The PDK used here is ASAP7 with modified .lib files: the timing, capacitance and power values were changed, while the .lef, .gds and wire RC files are unchanged. All results below are for the modified .lib, and differ from what the original PDK gives.

--- config.mk ---
export PLATFORM = asap7
export DESIGN_NAME = pit_table
export DESIGN_NICKNAME = d
export VERILOG_FILES = /design/src/rtl/pit_table.sv
export SDC_FILE = /design/constraint.sdc
export NUM_CORES = 1
export LEC_CHECK = 0
export ABC_AREA = 1
export BC_NLDM_LIB_FILES = /design/modified/asap7sc7p5t_AO_RVT_FF_nldm_211120.lib /design/modified/asap7sc7p5t_INVBUF_RVT_FF_nldm_220122.lib /design/modified/asap7sc7p5t_OA_RVT_FF_nldm_211120.lib /design/modified/asap7sc7p5t_SIMPLE_RVT_FF_nldm_211120.lib /design/modified/asap7sc7p5t_SEQ_RVT_FF_nldm_220123.lib
export BUFFER_PORTS_ARGS = -buffer_cell BUFx4_ASAP7_75t_R
export CORE_ASPECT_RATIO = 1.2
export CORE_MARGIN = 1.5
export CORE_UTILIZATION = 60
export CORNER = BC
export CTS_CLUSTER_DIAMETER = 20
export DETAILED_ROUTE_END_ITERATION = 6
export HOLD_SLACK_MARGIN = 8.0
export PLACE_DENSITY = 0.82
export SYNTH_ARGS = -nofsm -noshare
export SYNTH_HDL_FRONTEND = slang
export SYNTH_SLANG_ARGS = --single-unit
--- constraint.sdc ---
# times in ps, capacitances in fF
create_clock -name clk -period 500 [get_ports clk]
set_input_delay 100 -clock clk [delete_from_list [all_inputs] [get_ports clk]]
set_output_delay 100 -clock clk [all_outputs]
set_load 1 [all_outputs]
--- src/rtl/pit_table.sv ---
`timescale 1ns/1ps
`default_nettype none
// +--------------------------------------------------------------------------+
// | Module : pit_table                                                        |
// | Desc   : Pending Interest Table ahead of the FIB; aggregates interests,   |
// |          matches returning data to pending entries, ages stale entries.   |
// | Rev    : 1.0  initial release                                             |
// +--------------------------------------------------------------------------+
module pit_table #(
  parameter int DEPTH    = 4,
  parameter int PREFIX_W = 64,
  parameter int LEN_W    = 6,
  parameter int LIFETIME = 200
) (
  input  logic                   clk,
  input  logic                   rst,
  input  logic                   int_valid,
  output logic                   int_ready,
  input  logic [PREFIX_W-1:0]    int_prefix,
  input  logic [LEN_W-1:0]       int_len,
  output logic                   int_dup,
  output logic                   int_nack,
  output logic                   fib_send,
  output logic [PREFIX_W-1:0]    fib_prefix,
  output logic [LEN_W-1:0]       fib_len,
  input  logic                   fib_accept,
  input  logic                   fib_rejected,
  input  logic                   hdr_valid,
  output logic                   hdr_ready,
  input  logic [PREFIX_W-1:0]    hdr_prefix,
  input  logic [LEN_W-1:0]       hdr_len,
  input  logic                   byte_valid,
  output logic                   byte_ready,
  input  logic [7:0]             byte_in,
  input  logic                   byte_last,
  output logic                   out_valid,
  output logic [7:0]             out_byte,
  output logic                   out_last,
  output logic                   expired,
  output logic [$clog2(DEPTH):0] pit_count
);

  localparam int         c_IDX_W = $clog2(DEPTH);
  localparam int         c_CNT_W = $clog2(DEPTH) + 1;
  localparam logic [7:0] c_LIFE  = 8'(LIFETIME);

  typedef enum logic [2:0] {
    S_IDLE        = 3'd0,
    S_INT_LOOKUP  = 3'd1,
    S_FIB_SEND    = 3'd2,
    S_FIB_WAIT    = 3'd3,
    S_DATA_LOOKUP = 3'd4,
    S_DATA_FWD    = 3'd5,
    S_DATA_DROP   = 3'd6
  } state_t;

  state_t                r_state, w_state_nxt;
  logic                  r_live;
  logic [DEPTH-1:0]      r_valid, w_valid_nxt;
  logic [PREFIX_W-1:0]   r_ent_prefix [DEPTH];
  logic [LEN_W-1:0]      r_ent_len    [DEPTH];
  logic [7:0]            r_timer      [DEPTH];
  logic [7:0]            w_timer_nxt  [DEPTH];
  logic [PREFIX_W-1:0]   r_key_prefix;
  logic [LEN_W-1:0]      r_key_len;
  logic [c_IDX_W-1:0]    r_sel_idx;
  logic [PREFIX_W-1:0]   r_fib_prefix;
  logic [LEN_W-1:0]      r_fib_len;
  logic                  r_out_valid, r_out_last, r_expired;
  logic [7:0]            r_out_byte;
  logic [c_CNT_W-1:0]    r_count, w_count_nxt;

  logic [DEPTH-1:0]      w_match, w_refresh, w_alloc, w_consume, w_release, w_frozen;
  logic                  w_hit, w_free, w_expire_any, w_fib_busy, w_idle_rdy;
  logic [c_IDX_W-1:0]    w_hit_idx, w_free_idx;
  logic                  w_hdr_acc, w_int_acc, w_byte_acc, w_fwd_acc;

  // r_live keeps the handshakes closed while reset is held and for the first edge after it.
  assign w_idle_rdy = r_live && (r_state == S_IDLE);
  assign hdr_ready  = w_idle_rdy;
  assign int_ready  = w_idle_rdy && !hdr_valid;
  assign byte_ready = (r_state == S_DATA_FWD) || (r_state == S_DATA_DROP);
  assign w_hdr_acc  = hdr_valid && hdr_ready;
  assign w_int_acc  = int_valid && int_ready;
  assign w_byte_acc = byte_valid && byte_ready;
  assign w_fwd_acc  = w_byte_acc && (r_state == S_DATA_FWD);
  assign w_fib_busy = (r_state == S_FIB_SEND) || (r_state == S_FIB_WAIT);

  for (genvar gi = 0; gi < DEPTH; gi++) begin : g_entry
    assign w_match[gi]   = r_valid[gi] && (r_ent_prefix[gi] == r_key_prefix) &&
                           (r_ent_len[gi] == r_key_len);
    assign w_refresh[gi] = (r_state == S_INT_LOOKUP) && w_hit && (w_hit_idx == c_IDX_W'(gi));
    assign w_alloc[gi]   = (r_state == S_INT_LOOKUP) && !w_hit && w_free &&
                           (w_free_idx == c_IDX_W'(gi));
    assign w_consume[gi] = (r_state == S_DATA_LOOKUP) && w_hit && (w_hit_idx == c_IDX_W'(gi));
    assign w_release[gi] = (r_state == S_FIB_WAIT) && fib_rejected && (r_sel_idx == c_IDX_W'(gi));
    assign w_frozen[gi]  = w_fib_busy && (r_sel_idx == c_IDX_W'(gi));
  end

  // Descending scan so the lowest index wins.
  always_comb begin
    w_hit      = 1'b0;
    w_hit_idx  = '0;
    w_free     = 1'b0;
    w_free_idx = '0;
    for (int i = DEPTH - 1; i >= 0; i--) begin
      if (w_match[i]) begin
        w_hit     = 1'b1;
        w_hit_idx = c_IDX_W'(i);
      end
      if (!r_valid[i]) begin
        w_free     = 1'b1;
        w_free_idx = c_IDX_W'(i);
      end
    end
  end

  always_comb begin
    w_state_nxt = r_state;
    int_dup     = 1'b0;
    int_nack    = 1'b0;
    fib_send    = 1'b0;
    case (r_state)
      S_IDLE: begin
        if (w_hdr_acc)      w_state_nxt = S_DATA_LOOKUP;
        else if (w_int_acc) w_state_nxt = S_INT_LOOKUP;
      end
      S_INT_LOOKUP: begin
        int_dup     = w_hit;
        int_nack    = !w_hit && !w_free;
        w_state_nxt = (!w_hit && w_free) ? S_FIB_SEND : S_IDLE;
      end
      S_FIB_SEND: begin
        fib_send    = 1'b1;
        w_state_nxt = S_FIB_WAIT;
      end
      S_FIB_WAIT: begin
        int_nack = fib_rejected;
        if (fib_rejected || fib_accept) w_state_nxt = S_IDLE;
      end
      S_DATA_LOOKUP: w_state_nxt = w_hit ? S_DATA_FWD : S_DATA_DROP;
      S_DATA_FWD, S_DATA_DROP: begin
        if (w_byte_acc && byte_last) w_state_nxt = S_IDLE;
      end
      default: w_state_nxt = S_IDLE;
    endcase
  end

  // Lookup actions take priority over ageing, so a last-cycle refresh or hit never expires.
  always_comb begin
    w_valid_nxt  = r_valid;
    w_expire_any = 1'b0;
    for (int i = 0; i < DEPTH; i++) begin
      w_timer_nxt[i] = r_timer[i];
      if (w_refresh[i] || w_alloc[i]) begin
        w_valid_nxt[i] = 1'b1;
        w_timer_nxt[i] = c_LIFE;
      end else if (w_consume[i] || w_release[i]) begin
        w_valid_nxt[i] = 1'b0;
        w_timer_nxt[i] = '0;
      end else if (r_valid[i] && !w_frozen[i]) begin
        if (r_timer[i] == 8'd1) begin
          w_valid_nxt[i] = 1'b0;
          w_timer_nxt[i] = '0;
          w_expire_any   = 1'b1;
        end else begin
          w_timer_nxt[i] = r_timer[i] - 8'd1;
        end
      end
    end
  end

  always_comb begin
    w_count_nxt = '0;
    for (int i = 0; i < DEPTH; i++) w_count_nxt = w_count_nxt + c_CNT_W'(w_valid_nxt[i]);
  end

  always_ff @(posedge clk or negedge rst) begin
    if (!rst) r_state <= S_IDLE;
    else      r_state <= w_state_nxt;
  end

  always_ff @(posedge clk or negedge rst) begin
    if (!rst) begin
      r_live       <= 1'b0;
      r_valid      <= '0;
      for (int i = 0; i < DEPTH; i++) r_timer[i] <= '0;
      r_key_prefix <= '0;
      r_key_len    <= '0;
      r_sel_idx    <= '0;
      r_fib_prefix <= '0;
      r_fib_len    <= '0;
      r_out_valid  <= 1'b0;
      r_out_byte   <= '0;
      r_out_last   <= 1'b0;
      r_expired    <= 1'b0;
      r_count      <= '0;
    end else begin
      r_live  <= 1'b1;
      r_valid <= w_valid_nxt;
      for (int i = 0; i < DEPTH; i++) r_timer[i] <= w_timer_nxt[i];
      if (w_hdr_acc) begin
        r_key_prefix <= hdr_prefix;
        r_key_len    <= hdr_len;
      end else if (w_int_acc) begin
        r_key_prefix <= int_prefix;
        r_key_len    <= int_len;
      end
      if ((r_state == S_INT_LOOKUP) && !w_hit && w_free) begin
        r_sel_idx    <= w_free_idx;
        r_fib_prefix <= r_key_prefix;
        r_fib_len    <= r_key_len;
      end
      r_out_valid <= w_fwd_acc;
      r_out_last  <= w_fwd_acc && byte_last;
      if (w_fwd_acc) r_out_byte <= byte_in;
      r_expired <= w_expire_any;
      r_count   <= w_count_nxt;
    end
  end

  // Key storage is qualified by r_valid, so it needs no reset.
  always_ff @(posedge clk) begin
    for (int i = 0; i < DEPTH; i++) begin
      if (w_alloc[i]) begin
        r_ent_prefix[i] <= r_key_prefix;
        r_ent_len[i]    <= r_key_len;
      end
    end
  end

  assign fib_prefix = r_fib_prefix;
  assign fib_len    = r_fib_len;
  assign out_valid  = r_out_valid;
  assign out_byte   = r_out_byte;
  assign out_last   = r_out_last;
  assign expired    = r_expired;
  assign pit_count  = r_count;

endmodule
`default_nettype wire

--- asap7_excerpts/config.mk ---
# Some lines of asap7/config.mk
# The design's config.mk overrides what is set with ?=.
export DONT_USE_CELLS          = *x1p*_ASAP7* *xp*_ASAP7*
export DONT_USE_CELLS          += SDF* ICG*
export IO_PLACER_H             ?= M4
export IO_PLACER_V             ?= M5
export MIN_ROUTING_LAYER       ?= M2
export MIN_CLK_ROUTING_LAYER   ?= M4
export MAX_ROUTING_LAYER       ?= M7
--- asap7_excerpts/tech.lef ---
# Some lines of asap7/lef/asap7_tech_1x_201209.lef
LAYER M1
  TYPE ROUTING ;
  DIRECTION VERTICAL ;
  PITCH 0.036 ;
  WIDTH 0.018 ;
END M1
LAYER M2
  TYPE ROUTING ;
  DIRECTION HORIZONTAL ;
  WIDTH 0.018 ;
  PITCH 0.045 0.036 ;
END M2
LAYER M3
  TYPE ROUTING ;
  DIRECTION VERTICAL ;
  PITCH 0.036 ;
  WIDTH 0.018 ;
END M3
LAYER M4
  TYPE ROUTING ;
  DIRECTION HORIZONTAL ;
  PITCH 0.048 ;
  WIDTH 0.024 ;
END M4
LAYER M5
  TYPE ROUTING ;
  DIRECTION VERTICAL ;
  PITCH 0.048 ;
  WIDTH 0.024 ;
END M5
LAYER M6
  TYPE ROUTING ;
  DIRECTION HORIZONTAL ;
  PITCH 0.064 ;
  WIDTH 0.032 ;
END M6
LAYER M7
  TYPE ROUTING ;
  DIRECTION VERTICAL ;
  PITCH 0.064 ;
  WIDTH 0.032 ;
  TYPE ROUTING ;
  DIRECTION VERTICAL ;
END M7
# Some lines of asap7/lef/asap7sc7p5t_28_R_1x_220121a.lef
SITE asap7sc7p5t
  CLASS CORE ;
  SIZE 0.054 BY 0.270 ;
END asap7sc7p5t
--- asap7_excerpts/setRC.tcl ---
# Some lines of asap7/setRC.tcl
# Resistance in kohm and capacitance in fF, per um of wire. Final timing uses extracted values instead.
set_layer_rc -layer M2 -resistance 4.62311E-02 -capacitance 1.84542E-01
set_layer_rc -layer M3 -resistance 3.63251E-02 -capacitance 1.53955E-01
set_layer_rc -layer M4 -resistance 2.03083E-02 -capacitance 1.89434E-01
set_layer_rc -layer M5 -resistance 1.93005E-02 -capacitance 1.71593E-01
set_layer_rc -layer M6 -resistance 1.18619E-02 -capacitance 1.76146E-01
set_layer_rc -layer M7 -resistance 1.25311E-02 -capacitance 1.47030E-01
set_wire_rc -signal -resistance 3.23151E-02 -capacitance 1.73323E-01
set_wire_rc -clock -resistance 5.13971E-02 -capacitance 1.44549E-01
--- asap7_excerpts/modified/cells.lib ---
/* Modified .lib (not the original ASAP7 values) */
/* An excerpt, not the whole library; the values are the modified ones that the flow read. It holds,
   for a selection of cell families, the type with the most total area after synthesis of run 1. It
   also covers part of the worst setup path after layout of run 1. Delay tables are given for some
   arcs of that path, cut to the rows and columns near its slews and loads. Of an arc's conditions,
   only those that set its delay on the path are kept. The other tables are samples, cut to their
   first index points. Units and nominal conditions, the same in each file, are given once. Other
   cells, attributes and tables are omitted. */
/* /design/modified/asap7sc7p5t_AO_RVT_FF_nldm_211120.lib (modified) */
library (asap7sc7p5t_AO_RVT_FF_nldm_211120) {
  delay_model : table_lookup;
  capacitive_load_unit (1,ff);
  leakage_power_unit : "1pW";
  time_unit : "1ps";
  voltage_unit : "1V";
  nom_voltage : 0.77;
  lu_table_template (delay_template_7x7_x1) {
    variable_1 : input_net_transition;
    variable_2 : total_output_net_capacitance;
  }
  power_lut_template (power_template_7x7_x1) {
    variable_1 : input_transition_time;
    variable_2 : total_output_net_capacitance;
  }
  cell (AO21x1_ASAP7_75t_R) {
    area : 0.08748;
    leakage_power () {
      value : 120.562;
    }
    pin (Y) {
      direction : output;
      function : "(A1 * A2) + (B)";
      internal_power () {
        related_pin : "B";
        when : "(!A1 * !A2)";
        rise_power (power_template_7x7_x1) {
          index_1 ("5, 10");
          index_2 ("0.72, 1.44");
          values ( \
            "0.151967, 0.159116", \
            "0.14467, 0.150553" \
          );
        }
      }
    }
    pin (A1) {
      direction : input;
      capacitance : 0.545607;
    }
    pin (A2) {
      direction : input;
      capacitance : 0.558072;
    }
    pin (B) {
      direction : input;
      capacitance : 0.558327;
    }
  }
  cell (AOI22x1_ASAP7_75t_R) {
    area : 0.1458;
    pin (Y) {
      direction : output;
      function : "(!A1 * !B1) + (!A1 * !B2) + (!A2 * !B1) + (!A2 * !B2)";
      timing () {
        related_pin : "A1";
        timing_sense : negative_unate;
        timing_type : combinational;
        when : "(A2 * !B1 * B2)";
        cell_rise (delay_template_7x7_x1) {
          index_1 ("40, 80");
          index_2 ("0.72, 1.44");
          values ( \
            "16.2215, 18.8172", \
            "21.4141, 24.8075" \
          );
        }
      }
    }
    pin (A1) {
      direction : input;
      capacitance : 1.05504;
    }
    pin (A2) {
      direction : input;
      capacitance : 1.17476;
    }
    pin (B1) {
      direction : input;
      capacitance : 0.970807;
    }
    pin (B2) {
      direction : input;
      capacitance : 1.09873;
    }
  }
}
/* /design/modified/asap7sc7p5t_INVBUF_RVT_FF_nldm_220122.lib (modified) */
library (asap7sc7p5t_INVBUF_RVT_FF_nldm_211120) {
  lu_table_template (delay_template_7x7_x1) {
    variable_1 : input_net_transition;
    variable_2 : total_output_net_capacitance;
  }
  cell (BUFx2_ASAP7_75t_R) {
    area : 0.0729;
    leakage_power () {
      value : 139.166;
    }
    pin (Y) {
      direction : output;
      function : "A";
    }
    pin (A) {
      direction : input;
      capacitance : 0.669369;
    }
  }
  cell (BUFx4_ASAP7_75t_R) {
    area : 0.10206;
    pin (Y) {
      direction : output;
      function : "A";
      timing () {
        related_pin : "A";
        timing_sense : positive_unate;
        timing_type : combinational;
        cell_fall (delay_template_7x7_x1) {
          index_1 ("5, 10, 20");
          index_2 ("2.88, 5.76");
          values ( \
            "18.3789, 20.867", \
            "19.8393, 22.373", \
            "23.204, 25.7229" \
          );
        }
      }
    }
    pin (A) {
      direction : input;
      capacitance : 0.675081;
    }
  }
  cell (INVx1_ASAP7_75t_R) {
    area : 0.04374;
    leakage_power () {
      value : 49.5766;
    }
    pin (Y) {
      direction : output;
      function : "!A";
    }
    pin (A) {
      direction : input;
      capacitance : 0.581159;
    }
  }
  cell (INVx2_ASAP7_75t_R) {
    area : 0.05832;
    pin (Y) {
      direction : output;
      function : "!A";
      timing () {
        related_pin : "A";
        timing_sense : negative_unate;
        timing_type : combinational;
        cell_fall (delay_template_7x7_x1) {
          index_1 ("80, 160, 320");
          index_2 ("5.76, 11.52, 23.04");
          values ( \
            "30.9022, 46.3165, 69.2127", \
            "39.3102, 59.6371, 90.4437", \
            "49.2104, 76.5229, 118.014" \
          );
        }
      }
    }
    pin (A) {
      direction : input;
      capacitance : 1.12238;
    }
  }
}
/* /design/modified/asap7sc7p5t_OA_RVT_FF_nldm_211120.lib (modified) */
library (asap7sc7p5t_OA_RVT_FF_nldm_211120) {
  lu_table_template (delay_template_7x7_x1) {
    variable_1 : input_net_transition;
    variable_2 : total_output_net_capacitance;
  }
  cell (OA21x2_ASAP7_75t_R) {
    area : 0.10206;
    leakage_power () {
      value : 156.279;
    }
    pin (Y) {
      direction : output;
      function : "(A1 * B) + (A2 * B)";
      timing () {
        related_pin : "A1";
        timing_sense : positive_unate;
        timing_type : combinational;
        cell_rise (delay_template_7x7_x1) {
          index_1 ("5, 10");
          index_2 ("1.44, 2.88");
          values ( \
            "16.8847, 19.6166", \
            "18.4624, 21.195" \
          );
        }
      }
    }
    pin (A1) {
      direction : input;
      capacitance : 0.51942;
    }
    pin (A2) {
      direction : input;
      capacitance : 0.544732;
    }
    pin (B) {
      direction : input;
      capacitance : 0.53451;
    }
  }
}
/* /design/modified/asap7sc7p5t_SIMPLE_RVT_FF_nldm_211120.lib (modified) */
library (asap7sc7p5t_SIMPLE_RVT_FF_nldm_250407) {
  lu_table_template (delay_template_7x7) {
    variable_1 : input_net_transition;
    variable_2 : total_output_net_capacitance;
  }
  power_lut_template (power_template_7x7) {
    variable_1 : input_transition_time;
    variable_2 : total_output_net_capacitance;
  }
  cell (AND3x1_ASAP7_75t_R) {
    area : 0.08748;
    cell_leakage_power : 88.3408;
    leakage_power () {
      value : 88.3408;
    }
    pin (Y) {
      direction : output;
      function : "(A * B * C)";
    }
    pin (A) {
      direction : input;
      capacitance : 0.79052;
    }
    pin (B) {
      direction : input;
      capacitance : 0.741061;
    }
    pin (C) {
      direction : input;
      capacitance : 0.780955;
    }
  }
  cell (AND4x1_ASAP7_75t_R) {
    area : 0.10206;
    pin (Y) {
      direction : output;
      function : "(A * B * C * D)";
      timing () {
        related_pin : "D";
        timing_sense : positive_unate;
        timing_type : combinational;
        cell_rise (delay_template_7x7) {
          index_1 ("20, 40, 80");
          index_2 ("1.44, 2.88, 5.76");
          values ( \
            "24.2374, 28.7314, 36.5454", \
            "25.6394, 30.2074, 38.0997", \
            "27.6815, 32.3249, 40.3028" \
          );
        }
      }
    }
    pin (A) {
      direction : input;
      capacitance : 0.795684;
    }
    pin (B) {
      direction : input;
      capacitance : 0.742769;
    }
    pin (C) {
      direction : input;
      capacitance : 0.740654;
    }
    pin (D) {
      direction : input;
      capacitance : 0.762368;
    }
  }
  cell (FAx1_ASAP7_75t_R) {
    area : 0.20412;
    cell_leakage_power : 250.14;
    leakage_power () {
      value : 250.14;
    }
    pin (CON) {
      direction : output;
      function : "(!A * !B) + (!A * !CI) + (!B * !CI)";
      timing () {
        related_pin : "A";
        timing_sense : negative_unate;
        timing_type : combinational;
        cell_rise (delay_template_7x7) {
          index_1 ("5, 10");
          index_2 ("0.72, 1.44");
          values ( \
            "16.9958, 21.5695", \
            "18.6345, 23.2235" \
          );
        }
      }
    }
    pin (SN) {
      direction : output;
      function : "(A * B * !CI) + (A * !B * CI) + (!A * B * CI) + (!A * !B * !CI)";
    }
    pin (A) {
      direction : input;
      capacitance : 1.92068;
    }
    pin (B) {
      direction : input;
      capacitance : 2.10746;
    }
    pin (CI) {
      direction : input;
      capacitance : 1.55221;
    }
  }
  cell (NAND2x1_ASAP7_75t_R) {
    area : 0.08748;
    cell_leakage_power : 108.804;
    leakage_power () {
      value : 108.804;
    }
    pin (Y) {
      direction : output;
      function : "(!A) + (!B)";
      timing () {
        related_pin : "B";
        timing_sense : negative_unate;
        timing_type : combinational;
        cell_fall (delay_template_7x7) {
          index_1 ("5, 10");
          index_2 ("1.44, 2.88");
          values ( \
            "7.99766, 11.5758", \
            "9.73669, 13.3903" \
          );
        }
      }
    }
    pin (A) {
      direction : input;
      capacitance : 1.25162;
    }
    pin (B) {
      direction : input;
      capacitance : 1.25344;
    }
  }
  cell (NOR2x1_ASAP7_75t_R) {
    area : 0.08748;
    cell_leakage_power : 51.8364;
    leakage_power () {
      value : 51.8364;
    }
    pin (Y) {
      direction : output;
      function : "(!A * !B)";
      timing () {
        related_pin : "A";
        timing_sense : negative_unate;
        timing_type : combinational;
        cell_rise (delay_template_7x7) {
          index_1 ("10, 20");
          index_2 ("1.44, 2.88");
          values ( \
            "9.86821, 13.5498", \
            "11.7966, 15.8874" \
          );
        }
      }
      internal_power () {
        related_pin : "B";
        rise_power (power_template_7x7) {
          index_1 ("5, 10");
          index_2 ("0.72, 1.44, 2.88");
          values ( \
            "0.477877, 0.488921, 0.497803", \
            "0.465598, 0.474757, 0.486827" \
          );
        }
      }
    }
    pin (A) {
      direction : input;
      capacitance : 1.32912;
    }
    pin (B) {
      direction : input;
      capacitance : 1.34711;
    }
  }
  cell (OR2x2_ASAP7_75t_R) {
    area : 0.08748;
    cell_leakage_power : 99.3231;
    leakage_power () {
      value : 99.3231;
    }
    pin (Y) {
      direction : output;
      function : "(A) + (B)";
      timing () {
        related_pin : "A";
        timing_sense : positive_unate;
        timing_type : combinational;
        cell_rise (delay_template_7x7) {
          index_1 ("5, 10, 20");
          index_2 ("1.44, 2.88, 5.76");
          values ( \
            "16.2834, 18.9685, 23.7019", \
            "18.0626, 20.7407, 25.4829", \
            "21.4159, 24.0939, 28.8235" \
          );
        }
      }
    }
    pin (A) {
      direction : input;
      capacitance : 0.522448;
    }
    pin (B) {
      direction : input;
      capacitance : 0.520558;
    }
  }
  cell (TIEHIx1_ASAP7_75t_R) {
    area : 0.04374;
    cell_leakage_power : 0.78701;
    leakage_power () {
      value : 0.78701;
    }
    pin (H) {
      direction : output;
      function : "1";
    }
  }
  cell (XNOR2x2_ASAP7_75t_R) {
    area : 0.16038;
    cell_leakage_power : 143.559;
    leakage_power () {
      value : 143.559;
    }
    pin (Y) {
      direction : output;
      function : "(A * B) + (!A * !B)";
      timing () {
        related_pin : "A";
        timing_sense : non_unate;
        timing_type : combinational;
        cell_rise (delay_template_7x7) {
          index_1 ("5, 10");
          index_2 ("1.44, 2.88, 5.76");
          values ( \
            "24.0529, 26.6831, 31.4053", \
            "25.3932, 28.0297, 32.747" \
          );
        }
      }
    }
    pin (A) {
      direction : input;
      capacitance : 1.16882;
    }
    pin (B) {
      direction : input;
      capacitance : 1.09549;
    }
  }
}
/* /design/modified/asap7sc7p5t_SEQ_RVT_FF_nldm_220123.lib (modified) */
library (asap7sc7p5t_SEQ_RVT_FF_nldm_220123) {
  lu_table_template (delay_template_7x7) {
    variable_1 : input_net_transition;
    variable_2 : total_output_net_capacitance;
  }
  power_lut_template (passive_power_template_7x1) {
    variable_1 : input_transition_time;
  }
  cell (DFFASRHQNx1_ASAP7_75t_R) {
    area : 0.37908;
    pin (QN) {
      direction : output;
      function : "IQN";
      timing () {
        related_pin : "CLK";
        timing_sense : non_unate;
        timing_type : rising_edge;
        cell_rise (delay_template_7x7) {
          index_1 ("10, 20");
          index_2 ("5.76, 11.52");
          values ( \
            "92.5901, 119.155", \
            "96.9544, 123.509" \
          );
        }
      }
    }
    pin (CLK) {
      direction : input;
      capacitance : 0.493089;
    }
    pin (D) {
      direction : input;
      capacitance : 0.61096;
    }
    pin (RESETN) {
      direction : input;
      capacitance : 0.786851;
    }
    pin (SETN) {
      direction : input;
      capacitance : 1.14117;
    }
    ff (IQN,IQNN) {
      clear : "!SETN";
      clocked_on : "CLK";
      next_state : "!D";
      preset : "!RESETN";
    }
  }
  cell (DFFHQNx1_ASAP7_75t_R) {
    area : 0.2916;
    leakage_power () {
      value : 159.74;
    }
    pin (QN) {
      direction : output;
      function : "IQN";
    }
    pin (CLK) {
      direction : input;
      capacitance : 0.51157;
      internal_power () {
        when : "(!D * !QN)";
        fall_power (passive_power_template_7x1) {
          index_1 ("5, 10, 20");
          values ( \
            "0.693441, 0.687844, 0.682862" \
          );
        }
      }
    }
    pin (D) {
      direction : input;
      capacitance : 0.608923;
    }
    ff (IQN,IQNN) {
      clocked_on : "CLK";
      next_state : "!D";
    }
  }
}
# results with the modified .lib
# [Word level (Yosys, flattened, before mapping)]
# Memories as Yosys holds them, arrays and structs flattened.
# Cells that the tools add are included.
# Widths: inputs -> output; s select.
[word_totals] latchBits=0 mem_count=2 rom_bits=0 out_inout_bits=90 ram_bits=280 ff_bits=196
[classes] n_div=0 magnitude_cmp=0 mul=0 reduce_logical=82 shifts=0 mux=104 bitwise_logic=0 addsub=7 eq_ne=30
[memory_table] memory="r_ent_prefix" words=4 word_bits=64 rd=4 rd_clocked_by_memory_dff=0 wr=1 line="60" source="logic [PREFIX_W-1:0] r_ent_prefix [DEPTH];"
[memory_table] memory="r_ent_len" words=4 word_bits=6 rd=4 rd_clocked_by_memory_dff=0 wr=1 line="61" source="logic [LEN_W-1:0] r_ent_len [DEPTH];"
[ops] cell="$mux 64" n=5
[ops] cell="$eq 64x64->1" n=4
[ops] cell="$reduce_or 64->1" n=3
[ops] cell="$mux 8" n=16
[ops] cell="$mux 1" n=56
[ops] cell="$logic_and 1x1->1" n=47
[ops] cell="$eq 8x1->1 const B" n=4
[ops] cell="$mux 2" n=16
[ops] cell="$sub 8x1->8 const B" n=4
[ops] cell="$mux 6" n=5
[ops] cell="$eq 6x6->1" n=4
[ops] cell="$pmux 3 s6" n=1
[ops] cell="$reduce_or 6->1" n=3
[ops] cell="$eq 2x2->1 const B" n=6
[ops] cell="$mux 3" n=4
[ops] cell="$reduce_bool 3->1" n=4
[ops] cell="$logic_or 1x1->1" n=11
[ops] cell="$eq 3x3->1 const B" n=3
[ops] cell="$logic_not 1->1" n=7
[ops] cell="$eq 2x1->1 const B" n=3
[ops] cell="$eq 3x2->1 const B" n=2
[ops] cell="$logic_not 2->1" n=3
[ops] cell="$add 2x1->3" n=1
[ops] cell="$add 3x1->3" n=1
[ops] cell="other kinds (10)" n=10

# [Logic depth before layout (Yosys ltp)]
# Gate-level depths: netlist of run 1.
[depth] word_depth=25 ltp_mapped=18 depth_no_buf=17

# [Worst setup path after synthesis of run 1]
# No wires, ideal clock.
[synth_path] path_type="reg2reg" from="register r_key_prefix[50]" to="register r_count[0] (netlist: pit_count[0])" t_arrival_ps=413.9 period_less_slack_ps=438.8 path_stages_with_launch=17 setup_ps=24.9 n_path_buf=1 path_slack_ps=61.2 t_required_ps=475.1 cell_sequence="DFFASRHQNx1 INVx2 AOI22x1 NAND2x1 NOR2x1 NAND2x1 NOR2x1 AND3x2 AOI22x1 AND3x1 BUFx6f AOI21x1 INVx2 AO21x1 FAx1 INVx1 XOR2x1"
[synth_between] word_cells_on_any_way=60 cone_classes="add/sub (3); eq/ne (7); mux (16); reduce/logical (34)"
[synth_rtl] item="start, declared" line="64" source="logic [PREFIX_W-1:0] r_key_prefix;"
[synth_rtl] item="start signal, assigned" line="203" source="r_key_prefix <= hdr_prefix;"
[synth_rtl] item="start signal, assigned" line="206" source="r_key_prefix <= int_prefix;"
[synth_rtl] item="parallel branches: the longest is 12 deep, another holds $eq 64x64->1"
[synth_rtl] item="$mux 1 *" line="155" source="if (w_refresh[i] || w_alloc[i]) begin"
[synth_rtl] item="via w_valid_nxt[3]" line="59" source="logic [DEPTH-1:0] r_valid, w_valid_nxt;"
[synth_rtl] item="$add 3x1->3 *" line="175" source="for (int i = 0; i < DEPTH; i++) w_count_nxt = w_count_nxt + c_CNT_W'(w_valid_nxt[i]);"
[synth_rtl] item="via w_count_nxt[0]" line="71" source="logic [c_CNT_W-1:0] r_count, w_count_nxt;"
[synth_rtl] item="end signal, assigned" line="218" source="r_count <= w_count_nxt;"
[synth_rtl] item="end, declared" line="71"
# Mark *: on every way through the listed nets, which the timed path passes.
# A chain may end at the register's enable or synchronous reset.

# [Final worst setup path of run 1]
[layout_path] from="register r_key_prefix[55]" to="output port int_nack"
[layout_between] elab_chain_len=10 word_cells_on_any_way=19 cone_classes="eq/ne (4); mux (5); reduce/logical (10)"
[layout_lines] item="$eq 64x64->1" line="90" source="assign w_match[gi] = r_valid[gi] && (r_ent_prefix[gi] == r_key_prefix) &&"
[layout_lines] item="$logic_and 1x1->1 (2 in series)" line="90"
[layout_lines] item="$mux 1 (3 in series)" line="107" source="if (w_match[i]) begin"
[layout_lines] item="$mux 1 *" line="107"
[layout_lines] item="$logic_not 1->1 *" line="130" source="int_nack = !w_hit && !w_free;"
[layout_lines] item="$logic_and 1x1->1 *" line="130"
[layout_lines] item="$pmux 1 s2 *" line="123" source="case (r_state)"
[layout_lines] item="end, declared" line="22" source="output logic int_nack,"
# Every way passes the cells marked *; elsewhere a longest branch is shown, timed or not.

# [The excerpt's cells in the synthesized netlist of run 1]
[synth_cells_by_type] lib_cell="DFFHQNx1" n=280 area_um2=81.648
[synth_cells_by_type] lib_cell="DFFASRHQNx1" n=196 area_um2=74.300
[synth_cells_by_type] lib_cell="AO21x1" n=444 area_um2=38.841
[synth_cells_by_type] lib_cell="NOR2x1" n=394 area_um2=34.467
[synth_cells_by_type] lib_cell="AOI22x1" n=219 area_um2=31.930
[synth_cells_by_type] lib_cell="INVx1" n=365 area_um2=15.965
[synth_cells_by_type] lib_cell="XNOR2x2" n=90 area_um2=14.434
[synth_cells_by_type] lib_cell="NAND2x1" n=135 area_um2=11.810
[synth_cells_by_type] lib_cell="AND3x1" n=123 area_um2=10.760
[synth_cells_by_type] lib_cell="OA21x2" n=83 area_um2=8.471
[synth_cells_by_type] lib_cell="BUFx2" n=96 area_um2=6.998
[synth_cells_by_type] lib_cell="INVx2" n=51 area_um2=2.974
[synth_cells_by_type] lib_cell="AND4x1" n=29 area_um2=2.960
[synth_cells_by_type] lib_cell="OR2x2" n=5 area_um2=0.437
[synth_cells_by_type] lib_cell="FAx1" n=1 area_um2=0.204
[synth_cells_by_type] lib_cell="TIEHIx1" n=1 area_um2=0.044
[synth_cells_by_type] lib_cell="other types (24)" n=209 area_um2=25.821
[synth_cells_by_type] lib_cell="all cells" n=2721 area_um2=362.065

# [Slew, load and delay along the final worst setup path of run 1]
# Loads are pin plus wire capacitance. Wire resistance can move a delay away from a plain table lookup.
[layout_launch] path_type="reg2out" launch_clock_arrival_ps=72.4
[layout_path_arcs] lib_cell="DFFASRHQNx1" arc="CLK to QN" edges="rise to rise" input_wire_delay_ps=0.0 input_slew_ps=15.4 output_load_fF=8.34 cell_delay_ps=106.0
[layout_path_arcs] lib_cell="INVx2" arc="A to Y" edges="rise to fall" input_wire_delay_ps=2.1 input_slew_ps=97.7 output_load_fF=9.64 cell_delay_ps=43.2
[layout_path_arcs] lib_cell="AOI22x1" arc="A1 to Y" edges="fall to rise" input_wire_delay_ps=0.7 input_slew_ps=62.8 output_load_fF=0.84 cell_delay_ps=19.7
[layout_path_arcs] lib_cell="AND4x1" arc="D to Y" edges="rise to rise" input_wire_delay_ps=0.1 input_slew_ps=22.1 output_load_fF=1.75 cell_delay_ps=25.2
[layout_path_arcs] lib_cell="AND2x2" arc="A to Y" edges="rise to rise" input_wire_delay_ps=0.3 input_slew_ps=15.7 output_load_fF=1.75 cell_delay_ps=15.9
[layout_path_arcs] lib_cell="NAND2x1" arc="B to Y" edges="rise to fall" input_wire_delay_ps=0.3 input_slew_ps=8.9 output_load_fF=1.75 cell_delay_ps=10.1
[layout_path_arcs] lib_cell="NOR2x1" arc="A to Y" edges="fall to rise" input_wire_delay_ps=0.2 input_slew_ps=14.7 output_load_fF=2.13 cell_delay_ps=12.6
[layout_path_arcs] lib_cell="AOI22x1" arc="A2 to Y" edges="rise to fall" input_wire_delay_ps=0.2 input_slew_ps=16.8 output_load_fF=7.37 cell_delay_ps=21.3
[layout_path_arcs] lib_cell="AND2x2" arc="B to Y" edges="fall to fall" input_wire_delay_ps=1.5 input_slew_ps=40.8 output_load_fF=5.48 cell_delay_ps=27.0
[layout_path_arcs] lib_cell="AO21x1" arc="A1 to Y" edges="fall to fall" input_wire_delay_ps=1.0 input_slew_ps=17.7 output_load_fF=0.70 cell_delay_ps=16.8
[layout_path_arcs] lib_cell="BUFx4" arc="A to Y" edges="fall to fall" input_wire_delay_ps=0.0 input_slew_ps=6.9 output_load_fF=1.43 cell_delay_ps=17.6
[layout_capture] t_arrival_ps=394.4 t_required_ps=400.0 path_slack_ps=5.6

# results with the modified .lib
==> results of run 1 <==
==> worst max-delay path, stage by stage, from the launching register on <==
cell         delay, ps
DFFASRHQNx1        106
INVx2               43
AOI22x1             20
AND4x1              25
AND2x2              16
NAND2x1             10
NOR2x1              13
AOI22x1             21
AND2x2              27
AO21x1              17
BUFx4               18
==> synth_stat cells, types with 10 or more instances <==
cell,number
AO21x1,444
DFFHQNx1,280
AND4x1,29
OAI21x1,14
NAND2x1,135
NOR2x1,394
DFFASRHQNx1,196
OA21x2,83
INVx3,10
XOR2x2,29
AND3x1,123
AOI22x1,219
INVx2,51
INVx1,365
BUFx2,96
XNOR2x2,90
AOI21x1,24
AND2x2,46
BUFx3,22
==> where the power goes <==
part	total [mW]	internal (mW)	switching, mW	leakage, nW
Combinational	5.23	2.65	2.58	213
Sequential	3.19	2.43	0.759	69.9
Clock	0.930	0.419	0.511	13.6
==> layer usage <==
layer  vias up  routed length (um)  part of all wire [%]  GRT usage, %
M4         302                1346                    14         3.681
M5           2                 410                   4.2         3.880
M2       14560                3062                    31         33.37
M6           0                   3                 0.030             0
M3        2296                5019                    51         32.88
M1        9536                   -                     -             -
M7           -                   0                     0             0
==> cell families (layout without fill, tap and decap cells) <==
kind of cell,count (synthesis),count (layout)
flops,476,476
compound gates,807,807
fa+ha+maj,1,1
simple gates,752,752
other cells,1,197
xor+xnor,125,125
buf+inv,559,816
==> path summary, 6_finish.rpt <==
| path | start | endpoint | slack [ps] |
|---|---|---|---|
| min | rst | out_last$_DFF_PN0_ | 20 |
| max reg2reg | r_key_prefix[55]$_DFFE_PN0P_ | pit_count[0]$_DFF_PN0_ | 7 |
| min reg2reg | r_timer[19]$_DFFE_PN0P_ | r_timer[19]$_DFFE_PN0P_ | 66 |
| max | r_key_prefix[55]$_DFFE_PN0P_ | int_nack | 6 |
| max in group asynchronous | rst | fib_prefix[43]$_DFFE_PN0P_ | 356 |
| min in group clk | byte_last | out_last$_DFF_PN0_ | 33 |
==> area by class of cell <==
type                       instances  area (um2)
tap                              198       5.774
multi-input combinational       1685       175.3
tie                              197       8.617
sequential                       476       155.9
timing repair buffer             350       35.30
inverter                         426       19.70
clock buffer                      31       8.165
clock inverter                     9      0.7436
fill                            3077       189.5
==> state kept, by name (all words and copies together) (netlist names), 2 cells and up <==
signal,cells
r_ent_prefix,256
fib_prefix,64
r_key_prefix,64
r_timer,32
r_ent_len,24
out_byte,8
fib_len,6
r_key_len,6
r_valid,4
pit_count,3
r_state,3
r_sel_idx,2
==> run metrics, run 1 <==
Synth area leader DFFHQNx1; largest family of logic cells by synthesized area compound AO/OA/AOI/OAI gates; minimum clock period 494.4 ps; register area share after synthesis 43.07%; CTS tree done; htree depth 1; vias in the first global route 23,809; critical path class flop to primary output; Slew @ Worst Pin 294.0 ps; Placed Area 400.6 um2; adder-cell area share of the yosys netlist 0.05638%; die area 760.4 um2; TNS Setup 0 ps; Worst Path Max Fanout 8; Synth top area share 22.55%; Final Hold Vio Count 0; most frequent cells in the layout 444 x AO21x1, 394 x NOR2x1, 366 x INVx1; fin. max-slew vios 0; Power Dens Cells 22,830 mW/mm2; post-DP HPWL 7431 um; PortBufs 245; clock skew 10.49 ps; routed vias/inst 7.917; startpoint types flop; setup slack at placement 26.50 ps; final setup violating endpoints 0; Main synth FF type DFFHQNx1; Clock Path Buffers 3; share of cells above drive strength 1 22.43%; Clk pin slew, worst setup/hold paths 17 ps; Finished Cell Area 409.5 um2; Compound-Gate Fraction of Synth Area 24.17%; crit path capture type primary output; routed wire length 9843 um; Final #Nets 3,315; CORE AREA 599.0 um2; DRT antenna net count 0; FF-to-FF path depth 14; maximum clock rate 2.023 GHz; Fin Hold WS 19.93 ps; status finished, final reports clean; GP Congestion 0.6488; PostCTS Resize Cnt 0; Relative slew margins 8.111%; CTS sink cnt 476; Post-Syn Area 362.1 um2; WP data required 400 ps; WL/cell 2.919 um; vias 26,696; Mapped Cells 2,721; Post-CTS Setup Inserts 0; simple-gate share of the synthesized area 18.60%; Final Non-Filler Cells 3,372; final core occ 68.37%; drt drc 0; Synth Register Bits 476; mean post-synth cell area 0.1331 um2; Root Driver BUFx8; commonest non-fill, non-tap cell in the layout AO21x1; Ports 246; clock latency at the later pin of the worst-skew pair 76 ps; Num CTS Buffers 22; placed cell count 3,332; Post-synth ARST share 41.18%; num rows 99; pin count of the biggest net entering global routing 95; total power 9.349 mW; yosys warns 1; Lkg Pwr 296.2 nW; diode count 0; Tcrit/Tclk final 98.87%; max_cap viols 0; RSZ-0062 raised after global routing no; drt initial violations 704; dominant cells by area after synthesis DFFHQNx1 23%, DFFASRHQNx1 21%, AO21x1 11%; GRT overflow 0; Arr. time, crit path 394 ps; die height 29.91 um; Cell variety after synth 40; min-delay worst type input pin to asynchronous set/reset pin; synthesis-to-finish area growth 13.11%; first-pass GRT wire length 14,320 um; hold-fix buffers at CTS 0; Die W 25.42 um; XOR/XNOR Fraction of Synth Area 5.561%; DRT Pass-1 Iters 4; Max IR drop VDD 0.006803 V; Initial Util 60.44%; GRT Util Overall 15.16%; Final WS setup 5.628 ps
Note: power is estimated with default switching activity, not from simulation.
==> inputs of run 2 (changes only) <==
--- a/config.mk
+++ b/config.mk
@@ -6,9 +6,10 @@
 export NUM_CORES = 1
 export LEC_CHECK = 0
 export ABC_AREA = 1
+export ABC_CLOCK_PERIOD_IN_PS = 500
 export BC_NLDM_LIB_FILES = /design/modified/asap7sc7p5t_AO_RVT_FF_nldm_211120.lib /design/modified/asap7sc7p5t_INVBUF_RVT_FF_nldm_220122.lib /design/modified/asap7sc7p5t_OA_RVT_FF_nldm_211120.lib /design/modified/asap7sc7p5t_SIMPLE_RVT_FF_nldm_211120.lib /design/modified/asap7sc7p5t_SEQ_RVT_FF_nldm_220123.lib
 export BUFFER_PORTS_ARGS = -buffer_cell BUFx4_ASAP7_75t_R
-export CORE_ASPECT_RATIO = 1.2
+export CORE_ASPECT_RATIO = 0.9
 export CORE_MARGIN = 1.5
 export CORE_UTILIZATION = 60
 export CORNER = BC
# results with the modified .lib
==> run 2 against run 1 <==
  * The flow now finishes with violations (max-slew violations)
  * Critical path depth grew 1
  * Power shrank 0.54%
  * Clock-buffer cell count shrank 5
  * Clock power shrank 3.7%
  * Non-clock buffer count shrank 6
  * Cell area is essentially flat
  * Maximum frequency grew 0.14%
  * Setup slack gained 0.71 ps
  * Global-route usage shrank 0.52 points
  * Cell count grew 0.27%
  * Register-to-register slack gained 6 ps
  * Critical endpoint unchanged
  * Largest power group unchanged
  * Highest routed layer unchanged
==> run metrics, run 2 (synthesized netlist as in run 1, its figures left out) <==
num rows 85 (-14%); placed cell count 3,341 (+0.27%); Num CTS Buffers 22 (unchanged); post-DP HPWL 7158 um (-3.7%); Lkg Pwr 295.5 nW (-0.22%); first-pass GRT wire length 14,010 um (-2.2%); Final Non-Filler Cells 3,381 (+0.27%); min-delay worst type input pin to asynchronous set/reset pin; die height 26.30 um (-12%); routed vias/inst 7.862 (-0.69%); CORE AREA 593.6 um2 (-0.90%); failing checks max-slew violations; most frequent cells in the layout 444 x AO21x1, 394 x NOR2x1, 364 x INVx1; Most flops, register r_ent_prefix; maximum clock rate 2.026 GHz (+0.14%); max reg flops 256 (unchanged); clock latency at the later pin of the worst-skew pair 78 ps (+2 ps); WP data required 400 ps (about the same); TNS Setup 0 ps (unchanged); Relative slew margins -11.97% (-20 points); Worst Path Max Fanout 9 (+1); CTS sink cnt 476 (unchanged); htree depth 1 (unchanged); Tcrit/Tclk final 98.73% (-0.14 points); commonest non-fill, non-tap cell in the layout AO21x1; Final Hold Vio Count 0 (unchanged); GRT overflow 0 (unchanged); crit path capture type primary output; Clk pin slew, worst setup/hold paths 20 ps (+3 ps); die area 760.0 um2 (about the same); PortBufs 245 (unchanged); total power 9.298 mW (-0.54%); synthesis-to-finish area growth 13.01% (about the same); startpoint types flop; Slew @ Worst Pin 358.3 ps (+64.26 ps); GP Congestion 0.6583 (+1.5%); fin. max-slew vios 34 (+34); WL/cell 2.820 um (-3.4%); critical path class flop to primary output; routed wire length 9535 um (-3.1%); diode count 0 (unchanged); share of cells above drive strength 1 22.35% (-0.084 points); Initial Util 60.99% (+0.55 points); DRT antenna net count 0 (unchanged); drt initial violations 722 (+2.6%); CTS tree done; Final #Nets 3,309 (-0.18%); drt drc 0 (unchanged); hold-fix buffers at CTS 0 (unchanged); PostCTS Resize Cnt 0 (unchanged); Post-CTS Setup Inserts 0 (unchanged); minimum clock period 493.7 ps (-0.7080 ps); clock skew 12.28 ps (+1.781 ps); RSZ-0062 raised after global routing no; GRT Util Overall 14.64% (-0.52 points); final setup violating endpoints 0 (unchanged); max_cap viols 0 (unchanged); Root Driver BUFx8; status complete, but fails checks; Power Dens Cells 22,720 mW/mm2 (-0.45%); Ports 246 (unchanged); vias in the first global route 23,532 (-1.2%); Arr. time, crit path 394 ps (about the same); vias 26,582 (-0.43%); FF-to-FF path depth 12 (-2); DRT Pass-1 Iters 6 (+2); Max IR drop VDD 0.007233 V (+6.3%); pin count of the biggest net entering global routing 112 (+18%); Clock Path Buffers 3 (unchanged); Die W 28.89 um (+14%)
==> run 2: cell types whose count changed in the layout (fill, tap and decap cells not counted), moves of 2 or more <==
cell and change:
BUFx8 -3, BUFx6f +2, BUFx4f -2, BUFx3 -8
INVx1 -2, INVx4 +4, INVx3 +2
==> run 2: worst max-delay path, cell delays in order (launching register included) <==
cell,delay (ps)
DFFASRHQNx1,103
INVx2,47
AOI22x1,13
NAND2x1,19
NOR2x1,12
NAND2x1,18
NOR2x1,15
AND3x1,15
AOI22x1,16
AND2x2,23
AO21x1,14
BUFx4,17
==> run 2: path summary, 6_finish.rpt <==
path | end | slack (ps) | start
worst max-delay path | int_nack | 6 | r_key_prefix[31]$_DFFE_PN0P_
worst min-delay path | fib_prefix[26]$_DFFE_PN0P_ | 17 | rst
worst max register to register | fib_prefix[9]$_DFFE_PN0P_ | 13 | r_key_prefix[31]$_DFFE_PN0P_
worst min register to register | r_timer[19]$_DFFE_PN0P_ | 65 | r_timer[19]$_DFFE_PN0P_
max in group asynchronous | r_key_prefix[47]$_DFFE_PN0P_ | 323 | rst
min in group clk | out_byte[1]$_DFFE_PN0P_ | 35 | byte_in[1]
==> run 2: final cells by class <==
class,count,area (um2)
Timing Repair Buffer,344,34.89
Tie cell,197,8.617
Multi-Input combinational cell,1685,175.3
Fill cell,3031,184.5
Inverter,426,19.70
Clock buffer,26,7.290
Sequential cell,476,155.9
Clock inverter,14,1.210
Tap cell,213,6.211
==> run 2: routing by layer <==
metal | up-vias | GRT usage, % | part of all wire (%) | routed length, um
M1 | 9524 | - | - | -
M2 | 14478 | 34.64 | 33 | 3128
M3 | 2319 | 28.41 | 46 | 4410
M4 | 253 | 6.331 | 18 | 1709
M5 | 8 | 2.524 | 2.9 | 279
M6 | 0 | 0 | 0.073 | 7
M7 | - | 0 | 0 | 0
==> run 2: metrics by stage <==
stage,instance area [um2],hold WS (ps),util [%],setup WS [ps]
after global placement,400.7,64.38,67.49,34.01
after floorplan,370.6,62.02,-,61.23
after CTS,409.2,23.11,68.93,11.13
final,409.2,17.19,68.93,6.336
after detailed placement,400.7,65.01,67.49,37.95
after global routing,409.2,17.93,68.93,1.029
==> run 2: where the power goes <==
group          switching, mW  internal (mW)  total [mW]
clock                  0.510          0.386       0.896
combinational           2.59           2.64        5.23
sequential             0.744           2.43        3.17
==> inputs of run 3 (changes only) <==
--- a/config.mk
+++ b/config.mk
@@ -9,8 +9,7 @@
 export ABC_CLOCK_PERIOD_IN_PS = 500
 export BC_NLDM_LIB_FILES = /design/modified/asap7sc7p5t_AO_RVT_FF_nldm_211120.lib /design/modified/asap7sc7p5t_INVBUF_RVT_FF_nldm_220122.lib /design/modified/asap7sc7p5t_OA_RVT_FF_nldm_211120.lib /design/modified/asap7sc7p5t_SIMPLE_RVT_FF_nldm_211120.lib /design/modified/asap7sc7p5t_SEQ_RVT_FF_nldm_220123.lib
 export BUFFER_PORTS_ARGS = -buffer_cell BUFx4_ASAP7_75t_R
-export CORE_ASPECT_RATIO = 0.9
-export CORE_MARGIN = 1.5
+export CORE_ASPECT_RATIO = 1.4
 export CORE_UTILIZATION = 60
 export CORNER = BC
 export CTS_CLUSTER_DIAMETER = 20
# results with the modified .lib
==> run 3 against run 2 <==
  * The run now ends clean
  * Clock-buffer cell count decreased by 1
  * Cell area up 0.14%
  * Setup slack gained 4.3 ps
  * Cell count is 0.24% higher
  * Critical path type unchanged
  * Sequential share of layout area down 0.054 points
  * Die area shrank 7.0%
  * Routed wire length grew 2.0%
  * First-iteration DRC count shrank 20%
==> run metrics, run 3 (synthesized netlist as in run 1, its figures left out) <==
status finished, final reports clean; Int Pwr 5.428 mW (-0.43%); die area 707.1 um2 (-7.0%); synthesis-to-finish area growth 13.17%; Worst Path Max Fanout 10 (+1); cells along the critical path INVx2, AOI22x1, NAND2x1, NOR2x1, NAND2x1, NOR2x1, AND3x2, AOI22x1, AND2x2, AO21x1, BUFx4; sequential power share 34.1% (about the same); PortBufs 245 (unchanged); TNS Setup 0 ps (unchanged); Clk pin slew, worst setup/hold paths 18 ps (-3 ps); Num CTS Buffers 21 (-4.5%); htree depth 1 (unchanged); Root Driver BUFx8; post-DP HPWL 7374 um (+3.0%); GRT overflow 0 (unchanged); routed wl M3 5229 um (+19%); RSZ-0062 raised after global routing no; Final #Nets 3,317 (+0.24%); DRT Pass-1 Iters 5 (-1); drt initial violations 579 (-20%); drt drc 0 (unchanged); Relative slew margins 25.91% (+38 points); share of cells above drive strength 1 22.49% (+0.14 points); Setup crit start r_key_prefix[46]$_DFFE_PN0P_; clock skew 13.08 ps (+0.8040 ps); most frequent cells in the layout 444 x AO21x1, 394 x NOR2x1, 365 x INVx1; maximum clock rate 2.043 GHz (+0.88%); routed vias/inst 7.851 (-0.14%); max reg flops 256 (unchanged); M4 wire len 1209 um (-29%); Slowest-stage cell, CP DFFASRHQNx1; Lkg Pwr 295.3 nW (about the same); startpoint types flop; diode count 0 (unchanged); fin. max-slew vios 0 (-100%); commonest non-fill, non-tap cell in the layout AO21x1; routed wire length 9723 um (+2.0%); switch share 41.65% (+0.28 points); crit path capture type primary output; minimum clock period 489.4 ps (-4.285 ps); final setup violating endpoints 0 (unchanged); # fillers 3,159 (+4.2%); WL/cell 2.869 um (+1.7%); GRT Util Overall 16.21% (+1.6 points); clock latency at the later pin of the worst-skew pair 77 ps (about the same); Comb power frac 56.4% (+0.2 points); vias in the first global route 23,984 (+1.9%); GP Congestion 0.6719 (+2.1%); r2r startpoint r_key_len[3]$_DFFE_PN0P_; WL M2 2902 um (-7.2%); num rows 107 (+26%); WP data required 400 ps (about the same); CTS sink cnt 476 (unchanged); max_cap viols 0 (unchanged); register area 155.9 um2 (unchanged); CORE AREA 597.5 um2 (+0.65%); Die W 22.76 um (-21%); Initial Util 60.60% (-0.40 points); die height 31.07 um (+18%); Arr. time, crit path 389 ps (-4 ps); first-pass GRT wire length 14,150 um (+0.99%); DRT antenna net count 0 (unchanged); Clock Path Buffers 3 (unchanged); Tcrit/Tclk final 97.88% (-0.86 points); Clk pwr share 9.5% (about the same); total power 9.303 mW (about the same); Slew @ Worst Pin 237.1 ps (-121.2 ps); CTS tree done; Max IR drop VDD 0.008676 V (+20%); Final Hold Vio Count 0 (unchanged); critical path class flop to primary output; vias 26,608 (+0.098%); pin count of the biggest net entering global routing 90 (-20%); area of the multi-input gates 175.3 um2 (unchanged); min-delay worst type input pin to asynchronous set/reset pin; Power Dens Cells 22,700 mW/mm2 (about the same); worst path bufs/invs 2 (unchanged); switching pwr 3.875 mW (+0.72%); CP delay by family, top flip-flops; Ports 246 (unchanged); CP max stage delay 96 ps (-6 ps); Most flops, register r_ent_prefix
-- run 3: cell types whose count changed in the layout (fill, tap and decap cells not counted) --
cell and change:
BUFx16f -2, BUFx3 +16, BUFx5 -1, BUFx6f -5
CKINVDCx20 +1, CKINVDCx5p33 +1, INVx1 +1, INVx2 -1
INVx3 -3
-- run 3: stage by stage --
stage | hold WS [ps] | area [um2] | setup WS (ps) | utilization (%) | cells
after floorplan | 62.02 | 370.6 | 61.23 | - | 2917
after global routing | 28.48 | 409.7 | 0.2784 | 68.58 | 3389
final | 28.39 | 409.7 | 10.62 | 68.58 | 3389
after global placement | 64.30 | 400.3 | 20.05 | 66.99 | 3341
after detailed placement | 64.63 | 400.3 | 21.26 | 66.99 | 3341
after CTS | 31.77 | 408.9 | 0.5773 | 68.43 | 3379
-- run 3: cell type report --
class                   count  area share, %
flip-flops and latches    476          38.06
clock inverters            13         0.4484
multi-input cells        1685          42.78
repair buffers            353          8.622
clock buffers              25          1.651
tie cells                 197          2.103
inverters                 426          4.811
well taps                 214          1.523
-- run 3: routing by layer --
metal / part of all wire [%] / GRT usage, %
M3: 54 / 36.98
M7: 0 / 0
M5: 3.9 / 3.886
M2: 30 / 34.53
M4: 12 / 2.853
M6: 0.031 / 0
-- run 3: power by group through the flow --
stage          clock network (mW)  registers, mW  logic [mW]
2_1_floorplan                   0           3.20        4.16
3_3_place_gp                    0           3.21        5.08
3_5_place_dp                    0           3.22        5.13
4_1_cts                     0.875           3.18        5.15
5_1_grt                     0.911           3.20        5.39
6_report                    0.883           3.17        5.25
-- run 3: final timing paths --
check                      slack [ps]                            to  cells past startpoint
setup / recovery                   11                      int_nack                     11
hold / removal                     28     fib_prefix[8]$_DFFE_PN0P_                      1
setup reg to reg                   18        pit_count[0]$_DFF_PN0_                     14
hold reg to reg                    66       r_timer[19]$_DFFE_PN0P_                      1
max in group asynchronous         337  r_key_prefix[33]$_DFFE_PN0P_                      2
min in group clk                   34  r_key_prefix[53]$_DFFE_PN0P_                      3
-- run 3: worst register-to-register path, delay by kind of cell, from the launching register on --
family	cells	stage delay, ps
xor+xnor	1	23
fa+ha+maj	1	50
flops	1	96
simple gates	4	83
buf+inv	3	93
compound gates	5	108
-- run 3: timing repair --
action | CTS | global route
hold buffers | 0 | 0
setup buffers | 0 | 10
setup endpoints to repair | 0 | 4
resized for setup | 0 | 1
